### src/rtl/tick_stim_gen.sv
`default_nettype none
// ============================================================================
// tick_stim_gen : ready/valid market-tick source (const/ramp/walk/spike)
// Revision      : 1.0
// ============================================================================
module tick_stim_gen #(
  parameter int          PRICE_W      = 8,
  parameter int          VOL_W        = 8,
  parameter int          CHANNELS     = 2,
  parameter logic [15:0] SEED         = 16'hACE1,
  parameter int          SPIKE_PERIOD = 8,
  parameter int          SPIKE_MAG    = 32,
  localparam int         CW           = (CHANNELS > 1) ? $clog2(CHANNELS) : 1
) (
  input  logic               clk,
  input  logic               rst_n,
  input  logic               ena,
  input  logic               cfg_start,
  input  logic               cfg_stop,
  input  logic [1:0]         cfg_mode,
  input  logic [15:0]        cfg_count,
  input  logic [PRICE_W-1:0] cfg_base,
  input  logic [PRICE_W-1:0] cfg_step,
  input  logic [VOL_W-1:0]   cfg_vol,
  output logic               tick_valid,
  input  logic               tick_ready,
  output logic [CW-1:0]      tick_chan,
  output logic [PRICE_W-1:0] tick_price,
  output logic [VOL_W-1:0]   tick_vol,
  output logic               busy,
  output logic               done
);

  localparam logic [15:0] c_SEED = (SEED == 16'h0000) ? 16'h0001 : SEED;
  localparam logic [15:0] c_TAPS = 16'hB400;
  localparam int          c_PMAX = (1 << PRICE_W) - 1;

  typedef enum logic [1:0] {
    S_IDLE = 2'd0,
    S_RUN  = 2'd1,
    S_DONE = 2'd2
  } state_t;

  state_t             state_q, state_d;
  logic [1:0]         mode_q, mode_d;
  logic [15:0]        tgt_q, tgt_d;
  logic [PRICE_W-1:0] step_q, step_d;
  logic [VOL_W-1:0]   vol_q, vol_d;
  logic [15:0]        lfsr_q, lfsr_d;
  logic [CW-1:0]      chan_q, chan_d;
  logic [15:0]        cnt_q, cnt_d;
  logic               done_q, done_d;
  logic [PRICE_W-1:0] price_q [CHANNELS];
  logic [PRICE_W-1:0] price_d [CHANNELS];

  logic [PRICE_W-1:0] w_cur_price;
  logic [PRICE_W-1:0] w_next_price;
  logic [PRICE_W-1:0] w_spike_price;
  logic [PRICE_W+1:0] w_walk_sum;
  logic [32:0]        w_spike_sum;
  logic [15:0]        w_cnt_inc;
  logic [15:0]        w_lfsr_adv;
  logic               w_spike;
  logic               w_hs;

  always_comb begin
    w_cur_price = '0;
    for (int i = 0; i < CHANNELS; i++) begin
      if (chan_q == CW'(i)) w_cur_price = price_q[i];
    end
  end

  assign w_cnt_inc  = cnt_q + 16'd1;
  assign w_lfsr_adv = {1'b0, lfsr_q[15:1]} ^ (lfsr_q[0] ? c_TAPS : 16'h0000);
  assign w_spike    = (mode_q == 2'd3) && ((w_cnt_inc % 16'(SPIKE_PERIOD)) == 16'd0);
  assign w_hs       = ena && tick_valid && tick_ready;

  // Walk sum is one bit wider than needed so the sign bit flags underflow.
  assign w_walk_sum  = {2'b00, w_cur_price} + {{(PRICE_W-2){lfsr_q[3]}}, lfsr_q[3:0]};
  assign w_spike_sum = {{(33-PRICE_W){1'b0}}, w_cur_price} + 33'(SPIKE_MAG);

  always_comb begin
    w_spike_price = w_spike_sum[PRICE_W-1:0];
    if (w_spike_sum > 33'(c_PMAX)) w_spike_price = PRICE_W'(c_PMAX);
  end

  always_comb begin
    w_next_price = w_cur_price;
    case (mode_q)
      2'd1, 2'd3: w_next_price = w_cur_price + step_q;
      2'd2: begin
        if (w_walk_sum[PRICE_W+1])  w_next_price = '0;
        else if (w_walk_sum[PRICE_W]) w_next_price = PRICE_W'(c_PMAX);
        else                          w_next_price = w_walk_sum[PRICE_W-1:0];
      end
      default: w_next_price = w_cur_price;
    endcase
  end

  always_comb begin
    state_d = state_q;
    mode_d  = mode_q;
    tgt_d   = tgt_q;
    step_d  = step_q;
    vol_d   = vol_q;
    lfsr_d  = lfsr_q;
    chan_d  = chan_q;
    cnt_d   = cnt_q;
    done_d  = 1'b0;
    price_d = price_q;
    case (state_q)
      S_IDLE, S_DONE: begin
        if (cfg_start) begin
          state_d = S_RUN;
          mode_d  = cfg_mode;
          tgt_d   = cfg_count;
          step_d  = cfg_step;
          vol_d   = cfg_vol;
          lfsr_d  = c_SEED;
          chan_d  = '0;
          cnt_d   = '0;
          for (int i = 0; i < CHANNELS; i++) price_d[i] = cfg_base;
        end
      end
      S_RUN: begin
        if (w_hs) begin
          cnt_d  = w_cnt_inc;
          lfsr_d = w_lfsr_adv;
          chan_d = (chan_q == CW'(CHANNELS-1)) ? '0 : chan_q + CW'(1);
          for (int i = 0; i < CHANNELS; i++) begin
            if (chan_q == CW'(i)) price_d[i] = w_next_price;
          end
        end
        // A tick accepted in the same cycle as stop still counts.
        if (cfg_stop || (w_hs && (tgt_q != 16'd0) && (w_cnt_inc == tgt_q))) begin
          state_d = S_DONE;
          done_d  = 1'b1;
        end
      end
      default: state_d = S_IDLE;
    endcase
  end

  always_ff @(posedge clk) begin
    if (!rst_n) begin
      state_q <= S_IDLE;
      mode_q  <= 2'd0;
      tgt_q   <= 16'd0;
      step_q  <= '0;
      vol_q   <= '0;
      lfsr_q  <= c_SEED;
      chan_q  <= '0;
      cnt_q   <= 16'd0;
      done_q  <= 1'b0;
      for (int i = 0; i < CHANNELS; i++) price_q[i] <= '0;
    end else if (ena) begin
      state_q <= state_d;
      mode_q  <= mode_d;
      tgt_q   <= tgt_d;
      step_q  <= step_d;
      vol_q   <= vol_d;
      lfsr_q  <= lfsr_d;
      chan_q  <= chan_d;
      cnt_q   <= cnt_d;
      done_q  <= done_d;
      price_q <= price_d;
    end
  end

  assign tick_valid = (state_q == S_RUN);
  assign busy       = (state_q == S_RUN);
  assign done       = done_q;
  assign tick_chan  = chan_q;
  assign tick_price = w_spike ? w_spike_price : w_cur_price;
  assign tick_vol   = w_spike ? '1 : (mode_q[1] ? lfsr_q[VOL_W-1:0] : vol_q);

endmodule
`default_nettype wire

### config.mk
export PLATFORM = ihp-sg13g2
export DESIGN_NAME = tick_stim_gen
export DESIGN_NICKNAME = d
export VERILOG_FILES = /design/src/rtl/tick_stim_gen.sv
export SDC_FILE = /design/constraint.sdc
export NUM_CORES = 1
export LEC_CHECK = 0
export ABC_AREA = 1
export BUFFER_PORTS_ARGS = -buffer_cell sg13g2_buf_2
export CORE_ASPECT_RATIO = 1.25
export CORE_MARGIN = 25
export CORE_UTILIZATION = 30
export DETAILED_ROUTE_END_ITERATION = 6
export PLACE_DENSITY = 0.58
export SYNTH_ARGS = -nofsm -noshare
export SYNTH_HDL_FRONTEND = slang
export SYNTH_SLANG_ARGS = --single-unit
### constraint.sdc
create_clock -name clk -period 4.3 [get_ports clk]
set_input_delay 0.215 -clock clk [delete_from_list [all_inputs] [get_ports clk]]
set_output_delay 0.215 -clock clk [all_outputs]
set_load 0.05 [all_outputs]
# Word-level counts from Yosys, hierarchy flattened
# Cells that the tools add are included.
totals:
  output_inout_bits: 20
  register_bits: 86
  inputBits: 48
op_classes:
  bitwise_logic: 1
  n_reduce_logical: 17
  order_cmp: 1
  addsub: 5
  eq_ne: 11
  n_mux: 29
op_table:
  columns: ["cell", "count"]
  rows:
  - ["16-bit 2-to-1 mux", 7]
  - ["16-bit one-hot mux with 2 select lines", 3]
  - ["8-bit 2-to-1 mux", 9]
  - ["16-bit by 1-bit adder with 16-bit output (second input constant)", 1]
  - ["16-bit equality test", 1]
  - ["16-bit zero test", 1]
  - ["8-bit one-hot mux with 2 select lines", 1]
  - ["16-bit nonzero test", 1]
  - ["15-bit by 16-bit XOR with 16-bit output", 1]
  - ["9-bit by 4-bit adder with 10-bit output", 1]
  - ["5-bit AND reduction", 2]
  - ["8-bit by 6-bit adder with 9-bit output (second input constant)", 1]
  - ["9-bit by 8-bit greater-than comparator with 1-bit output (second input constant)", 1]
  - ["8-bit adder", 1]
  - ["2-bit equality test (second input constant)", 3]
  - ["2-bit by 1-bit inequality test with 1-bit output (second input constant)", 3]
  - ["3-bit AND reduction", 2]
  - ["1-bit logical AND", 5]
  - ["1-bit 2-to-1 mux", 5]
  - ["2-bit by 1-bit equality test with 1-bit output (second input constant)", 2]
  - ["2-bit 2-to-1 mux", 2]
  - ["2-bit inequality test (second input constant)", 2]
  - ["2-bit one-hot mux with 2 select lines", 1]
  - ["4-bit AND reduction", 1]
  - ["6 further kinds", 7]

# Depth between registers and ports, before layout
# Gate-level depths: netlist of the first run.
depth:
  depth_word: 8
  mapped_depth: 21
  depth_no_buf: 20

# Least setup slack after synthesis of the first run
# Ideal clock, no wire load.
synth_path:
  path_type: "reg-to-reg"
  startpoint: "reg chan_q (netlist: tick_chan)"
  endpoint: "reg price_q[10] in the netlist's numbering"
  path_stages_with_launch: 21
  arrival_time_ps: 1776
  setup_time_ps: 124
  path_slack_ps: 2400
  t_required_ps: 4176
  path_cell_list: "dfrbpq_1 > buf_4 > nand2_1 > o21ai_1 > buf_2 > xnor2_1 > nor2_1 > nor2_1 > nand2_1 > nand3_1 > nand2_2 > nand2_1 > nand3_1 > inv_1 > o21ai_1 > buf_4 > nand2_1 > nand2_1 > nand2_1 > nand2_1 > a21oi_1"
synth_between:
  elab_chain_len: 8
synth_lines:
  columns: ["item", "line_no", "text"]
  rows:
  - ["start, declared", "50", "logic [CW-1:0] chan_q, chan_d;"]
  - ["start signal, assigned", "163", "chan_q <= chan_d;"]
  - ["8-bit 2-to-1 mux", "69", "if (chan_q == CW'(i)) w_cur_price = price_q[i];"]
  - ["9-bit by 4-bit adder with 10-bit output", "79", "assign w_walk_sum = {2'b00, w_cur_price} + {{(PRICE_W-2){lfsr_q[3]}}, lfsr_q[3:0]};"]
  - ["8-bit 2-to-1 mux", "93", "else if (w_walk_sum[PRICE_W]) w_next_price = PRICE_W'(c_PMAX);"]
  - ["8-bit 2-to-1 mux", "92", "if (w_walk_sum[PRICE_W+1]) w_next_price = '0;"]
  - ["8-bit one-hot mux with 2 select lines", "89", "case (mode_q)"]
  - ["8-bit 2-to-1 mux", "131", "if (chan_q == CW'(i)) price_d[i] = w_next_price;"]
  - ["16-bit 2-to-1 mux", "126", "if (w_hs) begin"]
  - ["16-bit one-hot mux with 2 select lines", "111", "case (state_q)"]
  - ["end signal, assigned", "166", "price_q <= price_d;"]
  - ["end, declared", "53", "logic [PRICE_W-1:0] price_q [CHANNELS];"]
# Parallel ways exist; a longest one is shown, timed or not. The select of a mux whose other input is x is not followed.
# A chain may end at the register's enable or synchronous reset.

# Worst setup path in the final report of the first run
layout_path:
  startpoint: "reg chan_q (netlist: tick_chan)"
  endpoint: "reg price_q[1] in the netlist's numbering"
# Same word-level chain as after synthesis.

==> results.json, run 1 <==
{
  "outcome": "complete, but fails checks",
  "violations": "fanout limit",
  "port_buffers": 67,
  "avg_synthesized_cell_area_um2": 13.4,
  "placeableCoreArea_um2": 30400,
  "report.final.hold_viol_count": 0,
  "area_growth_syn_to_layout_pct": 21.9,
  "maximum_fanout_count_along_the_critical_path": 8,
  "cts_root_buf": "buf_8",
  "start_util": 0.309,
  "nWellTaps": 0,
  "fin_worst_skew_ps": 1.92,
  "cp_data_arrival_time_ps": 2410,
  "clk_transition_reported_paths_ps": 30,
  "routed_wire_length_per_instance_um": 21.9,
  "layout_commonest_cell": "nand2_1",
  "synth_simple_gate_area_frac": 0.237,
  "unrepaired_setup_endpoints_after_global_routing": "false",
  "critPathCaptureType": "flop",
  "post_synth_mux_area_share": 0,
  "synth.distinct_cells": 26,
  "tritoncts": "done",
  "sw_frac_of_total": 0.197,
  "synth_compound_area_frac": 0.181,
  "fp.dieH_um": 248,
  "clk_latency_ps": 300,
  "worst_slew_pin_slew_ps": 440,
  "syn-cell-area_um2": 9380,
  "fin_tns_setup_ps": 0,
  "critical_path_depth": 21,
  "cp.required_ps": 4470,
  "cts_inserted_buffers": 17,
  "post_synth_inst_count": 701,
  "seq_area_frac_synth": 0.449,
  "power.share.sequential": 0.518,
  "ff2ff_setup_slack_ps": 2060,
  "worst_path_cell_chain": "buf_1, inv_4, nand2_1, nand2_1, inv_1, nor2_1, a21oi_1, nor2_1, nor2_1, nand2_1, nand3_1, nand2_2, nand2_1, nand3_1, inv_1, o21ai_1, nand2_1, nand2_1, nand2_1, nand2_1, a21oi_1",
  "static-leakage-power_uw": 1.22,
  "detail_route.vias_per_cell": 5.24,
  "post_cts_setup_buffer_count": 0,
  "cts.repair.resized": 0,
  "synth_seq_cells": 86,
  "nets": 926,
  "cts.sink_count": 86,
  "grt_antenna_before_repair": 0,
  "max_clock_freq_ghz": 0.447,
  "fin_crit_sh": 0.520,
  "timing.final.setup_violations": 0,
  "whs_ps": 122,
  "detailroute.via_count": 4645,
  "ioPinCount": 68,
  "power_per_cell_area_nw_per_um2": 192,
  "number_of_global_route_vias_before_repair": 4759,
  "register_to_register_path_depth": 21,
  "net_switching_component_of_the_power_uw": 433,
  "wl_um": 19400,
  "period_minus_slack_ps": 2240,
  "drcViolationCount": 0,
  "floorplan.rows": 51,
  "critical_path_class": "flop to flop",
  "cts-hold-fix-buffers": 0,
  "cell_internal_pwr_uw": 1760,
  "max_cap_viol_count": 0,
  "cpMostUsedCell": "nand2_1",
  "critical_path.n_buffers_inverters": 4,
  "groute.usage.overall": 0.0522,
  "max_slew_margin": 0.825,
  "layout.filler_cells": 2018,
  "hold_path_class": "input port to flop",
  "die_area_um2": 51500,
  "grt_start_max_net_pins": 17,
  "crit_slowest_cell": "dfrbpq_1",
  "gp_congestion": 0.491,
  "placed_instance_area_um2": 10600,
  "synthesis.yosys.warnings": 1,
  "yosys.area_share.xor_xnor": 0.0526,
  "timing.critical_path.slowest_cell_delay_ps": 230,
  "n_antenna_cell": 0,
  "detailedRoute.firstIterationViolations": 198,
  "most_frequent_cells_in_the_layout": "nand2_1, inv_1, a21oi_1",
  "number_of_instances_on_the_worst_hold_path": 3,
  "report.final.slew_viol_count": 0,
  "drv_fanout": 1,
  "dieWidth_um": 208,
  "final_design_area_excluding_fillers_um2": 11400,
  "comb_power_share": 0.106,
  "crit_family": "simple AND/OR/NAND/NOR gates",
  "post_route_cells_drive_above_1_share": 0.116,
  "clock_tree.buffer_depth": 2,
  "ys_dominant_reg_cell": "dfrbpq_1",
  "detailedPlacementHpwl_um": 15900,
  "detail-route-antenna-nets": 0,
  "grt_pass1_wl_um": 30400,
  "grt_overflow_total": 0,
  "synth_comb_area_leader": "simple AND/OR/NAND/NOR gates",
  "pwr-share-clk": 0.376,
  "max-vdd-ir-drop_mv": 5.18,
  "firstDrtPassIters": 4,
  "timing.critical_path.from_type": "flop",
  "cts_max_level": 4
}
==> worst register-to-register path, stage delays in order (launching register included) <==
cell,delay (ps)
dfrbpq_1,230
buf_1,210
inv_4,90
nand2_1,70
nand2_1,110
inv_1,80
nor2_1,60
a21oi_1,110
nor2_1,50
nor2_1,100
nand2_1,80
nand3_1,70
nand2_2,70
nand2_1,70
nand3_1,100
inv_1,80
o21ai_1,180
nand2_1,70
nand2_1,50
nand2_1,40
nand2_1,100
a21oi_1,90
==> state kept, by name, summed over array words and instances (netlist names) <==
name       count
tick_chan      1
step_q         8
cnt_q         16
tgt_q         16
vol_q          8
lfsr_q        16
price_q       16
mode_q         2
state_q        2
done           1
==> cells in the mapped netlist, types with 2 or more instances <==
cell type / n / area share
a21oi_1: 87 / 0.084
a21oi_2: 3 / 0.0046
a221oi_1: 5 / 0.0077
a22oi_1: 15 / 0.017
buf_1: 32 / 0.025
buf_2: 2 / 0.0019
buf_4: 2 / 0.0031
dfrbpq_1: 86 / 0.45
inv_1: 82 / 0.048
nand2_1: 146 / 0.11
nand2_2: 10 / 0.012
nand2b_1: 16 / 0.015
nand3_1: 25 / 0.024
nand4_1: 5 / 0.0058
nor2_1: 64 / 0.050
nor2b_1: 4 / 0.0039
nor3_1: 6 / 0.0058
nor3_2: 3 / 0.0052
o21ai_1: 69 / 0.067
xnor2_1: 27 / 0.042
xor2_1: 7 / 0.011
==> metal layers <==
layer	track usage	vias to the layer above	share of wire	routed length (µm)
Metal5	0	-	0	0
Metal3	0.0755	46	0.38	7450
Metal1	-	2615	-	-
Metal4	0	0	0.011	220
Metal2	0.139	1984	0.60	11700
==> final cells by class <==
cell class                      instances  area (µm²)  share of cell area
Multi-Input combinational cell        494        4410               0.386
Inverter                               84         464              0.0406
Clock inverter                         10        54.4             0.00476
Timing Repair Buffer                  109         913              0.0798
Sequential cell                        86        4210               0.369
Clock buffer                           17         749              0.0656
Tie cell                               86         624              0.0546
==> worst paths after layout <==
path	startpoint	to
min reg2reg	vol_q[3]	vol_q[3]
min	cfg_count[2]	tgt_q[2]
max reg2reg	tick_chan	price_q[1]
max	tick_chan	price_q[1]
==> logic make-up (layout without fill, tap and decap cells) <==
logic type                count (synthesis)  after routing
and+or+nand+nor                         281            281
AOI/OAI and AO/OA                       179            179
buffers and inverters                   120            220
DFF                                      86             86
xor gates and xnor gates                 34             34
other                                     1             86
==> stage by stage <==
step	util	setup WS, ps	instances	power, µW
after floorplan	-	2400	786	1310
after CTS	0.377	2080	886	2220
final	0.377	2060	886	2200
after global placement	0.350	2150	859	1380
after global routing	0.377	1770	886	2280
after detailed placement	0.350	2100	859	1380
==> power groups by stage <==
stage | Sequential (µW) | Clock [µW] | Combinational (µW)
3_5_place_dp | 1150 | 0 | 234
6_report | 1140 | 825 | 233
2_1_floorplan | 1140 | 0 | 163
5_1_grt | 1140 | 876 | 262
3_3_place_gp | 1150 | 0 | 234
4_1_cts | 1140 | 844 | 235
(Power assumes the default switching activity.)
==> run 2, diff against run 1 <==
Settings changed: ABC_AREA 1 to 0, PLACE_DENSITY 0.58 to 0.57.
Clock period 4.3 ns to 2.1 ns, I/O delays scaled along.
==> results.json, run 2 <==
{
  "netlist_top_cells_count": "nand2_1, dfrbpq_1, a21oi_1",
  "multiInputGateArea_um2": 5610,
  "cts.sink_count": 86,
  "area_growth_syn_to_layout_pct": 21.7,
  "port_buffers": 67,
  "detailedRoute.firstIterationViolations": 267,
  "grt_overflow_total": 0,
  "numPlacedInstances": 913,
  "grt_antenna_before_repair": 0,
  "most_frequent_cells_in_the_layout": "nand2_1, dfrbpq_1, tiehi",
  "yosys.area.top_type": "dfrbpq_1",
  "critical_path_class": "flop to flop",
  "fin_crit_sh": 0.938,
  "n_antenna_cell": 0,
  "report.final.hold_viol_count": 0,
  "cts_max_level": 4,
  "detailroute.via_count": 5684,
  "layout_commonest_cell": "nand2_1",
  "drv_fanout": 1,
  "ys_dominant_reg_cell": "dfrbpq_1",
  "report.final.slew_viol_count": 0,
  "static-leakage-power_uw": 1.43,
  "unrepaired_setup_endpoints_after_global_routing": "false",
  "cts_root_buf": "buf_8",
  "whs_ps": 29.1,
  "max-vdd-ir-drop_mv": 6.68,
  "cts_inserted_buffers": 17,
  "period_minus_slack_ps": 1970,
  "grt_start_max_net_pins": 17,
  "synth_compound_area_frac": 0.174,
  "power_per_cell_area_nw_per_um2": 345,
  "syn-cell-area_um2": 10700,
  "clk_latency_ps": 300,
  "synth_seq_cells": 86,
  "synthTopCellsByArea": "dfrbpq_1, nand2_1, a21oi_1",
  "gp_congestion": 0.498,
  "post_route_cells_drive_above_1_share": 0.0975,
  "p_total_uw": 4510,
  "tritoncts": "done",
  "hold_path_class": "input port to flop",
  "detail_route.vias_per_cell": 5.84,
  "die_area_um2": 57300,
  "violations": "fanout limit",
  "yosysMostFrequentCell": "nand2_1",
  "clock_tree.buffer_depth": 2,
  "yosys.area_share.xor_xnor": 0.0433,
  "timing.critical_path.from_type": "flop",
  "nWellTaps": 0,
  "detail-route-antenna-nets": 0,
  "start_util": 0.307,
  "placeableCoreArea_um2": 35000,
  "clk_transition_reported_paths_ps": 30,
  "number_of_global_route_vias_before_repair": 5637,
  "fin_tns_setup_ps": 0,
  "ioPinCount": 68,
  "max_cap_viol_count": 0,
  "timing.final.setup_violations": 0,
  "post_cts_setup_buffer_count": 0,
  "fin_worst_skew_ps": 7.50,
  "critPathCaptureType": "flop",
  "fp.dieH_um": 262,
  "layout.filler_cells": 2278,
  "synth.distinct_cells": 39,
  "synthesis.yosys.warnings": 1,
  "avg_synthesized_cell_area_um2": 14.1,
  "final_cell_count_no_fill": 974,
  "max_clock_freq_ghz": 0.508,
  "wl_um": 24000,
  "detailedPlacementHpwl_um": 19000,
  "firstDrtPassIters": 4,
  "dieWidth_um": 219,
  "cts.repair.resized": 0,
  "max_slew_margin": 0.813,
  "post_synth_inst_count": 761,
  "cp.required_ps": 2270,
  "maximum_fanout_count_along_the_critical_path": 6,
  "seq_area_frac_synth": 0.392,
  "worst_slew_pin_slew_ps": 469,
  "groute.usage.overall": 0.0567,
  "netlist.area_leader.share": 0.392,
  "grt_pass1_wl_um": 37700,
  "post_synth_mux_area_share": 0.0356,
  "nets": 1014,
  "floorplan.rows": 55,
  "drcViolationCount": 0,
  "routed_wire_length_per_instance_um": 24.6,
  "synth_simple_gate_area_frac": 0.269,
  "outcome": "complete, but fails checks",
  "final-seq-area_um2": 4210,
  "cp_data_arrival_time_ps": 2140,
  "synth_comb_area_leader": "simple AND/OR/NAND/NOR gates"
}
run 2: changes by cell type in the layout (fill, tap and decap cells not counted), moves of 19 or more:
cell,change
buf_1,+28
nor3_1,+19
mux2_1,+20
dlygate4sd3_1,+34
nand2_1,-33
inv_1,-55
run 2: final timing paths:
kind	start	end	cells past startpoint	slack, ps
worst max-delay path	cnt_q[4]	state_q[1]	9	130
worst min-delay path	cfg_stop	state_q[0]	4	30
worst max register to register	cnt_q[4]	state_q[1]	9	130
worst min register to register	state_q[1]	state_q[1]	2	290
run 2: power breakdown:
| group | internal (µW) | switching (µW) |
|---|---|---|
| sequential | 2280 | 38.7 |
| combinational | 201 | 303 |
| clock | 1150 | 538 |
run 2: final cells by class:
type,count,area share
repair buffers,171,0.128
tie cells,86,0.0478
flip-flops and latches,86,0.322
clock inverters,10,0.00417
multi-input cells,577,0.429
clock buffers,17,0.0574
inverters,27,0.0112
run 2: layer usage:
layer   routed length [µm]  vias to the layer above  GRT usage
Metal2               13400                     2574      0.148
Metal4                 499                        0          0
Metal3               10100                      108     0.0850
Metal1                   -                     3002          -
Metal5                   0                        -          0
run 2: worst max-delay path: stages (launching register included):
cell and delay, ps:
dfrbpq_1 250, nand4_1 330, buf_1 190, or3_1 240
nor3_2 90, a221oi_1 70, or4_1 240, or4_1 220
a21o_1 140, a21oi_1 70
run 2: through the flow:
step	area, µm²	utilization	setup WS (ps)
after floorplan	11400	-	367
after detailed placement	11700	0.334	155
after CTS	13100	0.373	130
after global placement	11700	0.334	162
final	13100	0.373	130
after global routing	13100	0.373	7.44
run 2: timing repair:
action,CTS,global route
endpoints found under the setup margin,0,1
hold endpoints to repair,34,0
hold buffers,34,0
run 2: cell families after synthesis:
kind of cell,after synthesis
buffers and inverters,97
xor gates and xnor gates,32
AOI/OAI and AO/OA,191
other,1
muxes,21
DFF,86
and+or+nand+nor,333
==> run 3, diff against run 2 <==
Settings changed: CORE_UTILIZATION 30 to 40, PLACE_DENSITY 0.57 to 0.69.
==> results.json, run 3 (same netlist as run 2, synthesis figures left out) <==
{
  "detailedPlacementHpwl_um": 17700,
  "detailroute.via_count": 5699,
  "die_area_um2": 45800,
  "nets": 1010,
  "outcome": "complete, but fails checks",
  "max_clock_freq_ghz": 0.524,
  "critical_path.n_buffers_inverters": 3,
  "start_util": 0.406,
  "report.final.slew_viol_count": 0,
  "fp.dieH_um": 233,
  "port_buffers": 67,
  "ff2ff_setup_slack_ps": 200,
  "post_cts_setup_buffer_count": 0,
  "power_per_cell_area_nw_per_um2": 346,
  "clk_transition_reported_paths_ps": 30,
  "firstDrtPassIters": 5,
  "max_cap_viol_count": 0,
  "detail-route-antenna-nets": 0,
  "fin_crit_sh": 0.908,
  "n_antenna_cell": 0,
  "tritoncts": "done",
  "floorplan.rows": 48,
  "gp_congestion": 0.516,
  "fin_worst_skew_ps": 6.56,
  "critical_path_class": "flop to output port",
  "critical_path.startpoint": "tick_chan",
  "max_slew_margin": 0.805,
  "layout_commonest_cell": "nand2_1",
  "violations": "fanout limit",
  "maximum_fanout_count_along_the_critical_path": 8,
  "cpMostUsedCell": "nand2b_1",
  "max-vdd-ir-drop_mv": 7.30,
  "cts-hold-fix-buffers": 34,
  "crit_slowest_cell": "dfrbpq_1",
  "timing.final.setup_violations": 0,
  "dp_slack_ps": 266,
  "clk_latency_ps": 300,
  "cts_root_buf": "buf_8",
  "timing.critical_path.slowest_cell_delay_ps": 250,
  "cp_data_arrival_time_ps": 1800,
  "cts.sink_count": 86,
  "register_to_register_path_depth": 8,
  "static-leakage-power_uw": 0.899,
  "most_frequent_cells_in_the_layout": "nand2_1, dfrbpq_1, tiehi",
  "reg2reg_to": "state_q[1]",
  "grt_antenna_before_repair": 0,
  "grt_start_max_net_pins": 17,
  "nWellTaps": 0,
  "detail_route.vias_per_cell": 5.88,
  "groute.usage.overall": 0.0670,
  "placeableCoreArea_um2": 26500,
  "critical_path.endpoint": "tick_price[4]",
  "worst_path_cell_chain": "buf_1, mux2_1, inv_1, nor2_1, nand2b_1, nand2b_1, buf_2",
  "fin_tns_setup_ps": 0,
  "hold_path_class": "input port to flop",
  "critical_path_depth": 7,
  "wl_um": 22700,
  "unrepaired_setup_endpoints_after_global_routing": "false",
  "period_minus_slack_ps": 1910,
  "worst_slew_pin_slew_ps": 490,
  "critPathCaptureType": "output port",
  "drv_fanout": 1,
  "fin_util": 0.492,
  "cts_inserted_buffers": 17,
  "routed_wire_length_per_instance_um": 23.4,
  "detailedRoute.firstIterationViolations": 342,
  "drcViolationCount": 0,
  "grt_pass1_wl_um": 35600,
  "dieWidth_um": 197,
  "area_growth_syn_to_layout_pct": 21.4,
  "whs_ps": 28.2,
  "layout_setup_ws_ps": 193,
  "number_of_global_route_vias_before_repair": 5537,
  "post_route_cells_drive_above_1_share": 0.0979,
  "cp.required_ps": 2000,
  "clock_tree.buffer_depth": 2,
  "grt_overflow_total": 0,
  "p_total_uw": 4510,
  "cts_max_level": 4,
  "timing.critical_path.from_type": "flop",
  "regToRegStartpoint": "cnt_q[3]",
  "cts.repair.resized": 0,
  "report.final.hold_viol_count": 0,
  "crit_family": "simple AND/OR/NAND/NOR gates",
  "ioPinCount": 68
}
-- run 3: cell types whose count changed in the layout (fill, tap and decap cells not counted) --
cell / before / now
buf_1: 70 / 66
-- run 3: worst min-delay path by stage --
stage	from	endpoint	slack, ps	cells past startpoint
6_report	cfg_base[7]	price_q[7]	30	3
5_1_grt	cfg_base[7]	price_q[7]	10	3
4_1_cts	cfg_base[7]	price_q[7]	9	3
3_5_place_dp	cfg_count[1]	tgt_q[1]	280	3
3_3_place_gp	cfg_count[6]	tgt_q[6]	280	3
2_1_floorplan	cfg_mode[0]	mode_q[0]	210	2
-- run 3: worst min-delay path, delay by kind of cell --
| kind | cells | cell delay, ps |
|---|---|---|
| compound gates | 2 | 120 |
| buf+inv | 1 | 60 |
-- run 3: through the flow --
step | std cells | cell area [µm²]
after detailed placement | 909 | 11700
after floorplan | 846 | 11400
after global placement | 909 | 11700
after CTS | 970 | 13000
final | 970 | 13000
after global routing | 970 | 13000
-- run 3: per-layer routing --
| metal | vias to the layer above | GRT usage | wire length [µm] |
|---|---|---|---|
| Metal5 | - | 0 | 11 |
| Metal4 | 2 | 0.00125 | 1020 |
| Metal3 | 156 | 0.0956 | 9170 |
| Metal2 | 2552 | 0.181 | 12500 |
| Metal1 | 2989 | - | - |
-- run 3: layout make-up --
| cell class | instances | area, µm² |
|---|---|---|
| clock buffers | 17 | 749 |
| tie cells | 86 | 624 |
| flip-flops and latches | 86 | 4210 |
| clock inverters | 10 | 54.4 |
| fillers | 1614 | 13400 |
| repair buffers | 167 | 1640 |
| multi-input cells | 577 | 5610 |
| inverters | 27 | 147 |
-- run 3: where the power goes --
part / internal [µW] / total (µW) / switching (µW)
combinational: 200 / 497 / 297
sequential: 2280 / 2310 / 37.6
clock: 1150 / 1700 / 542
total: 3630 / 4510 / 877
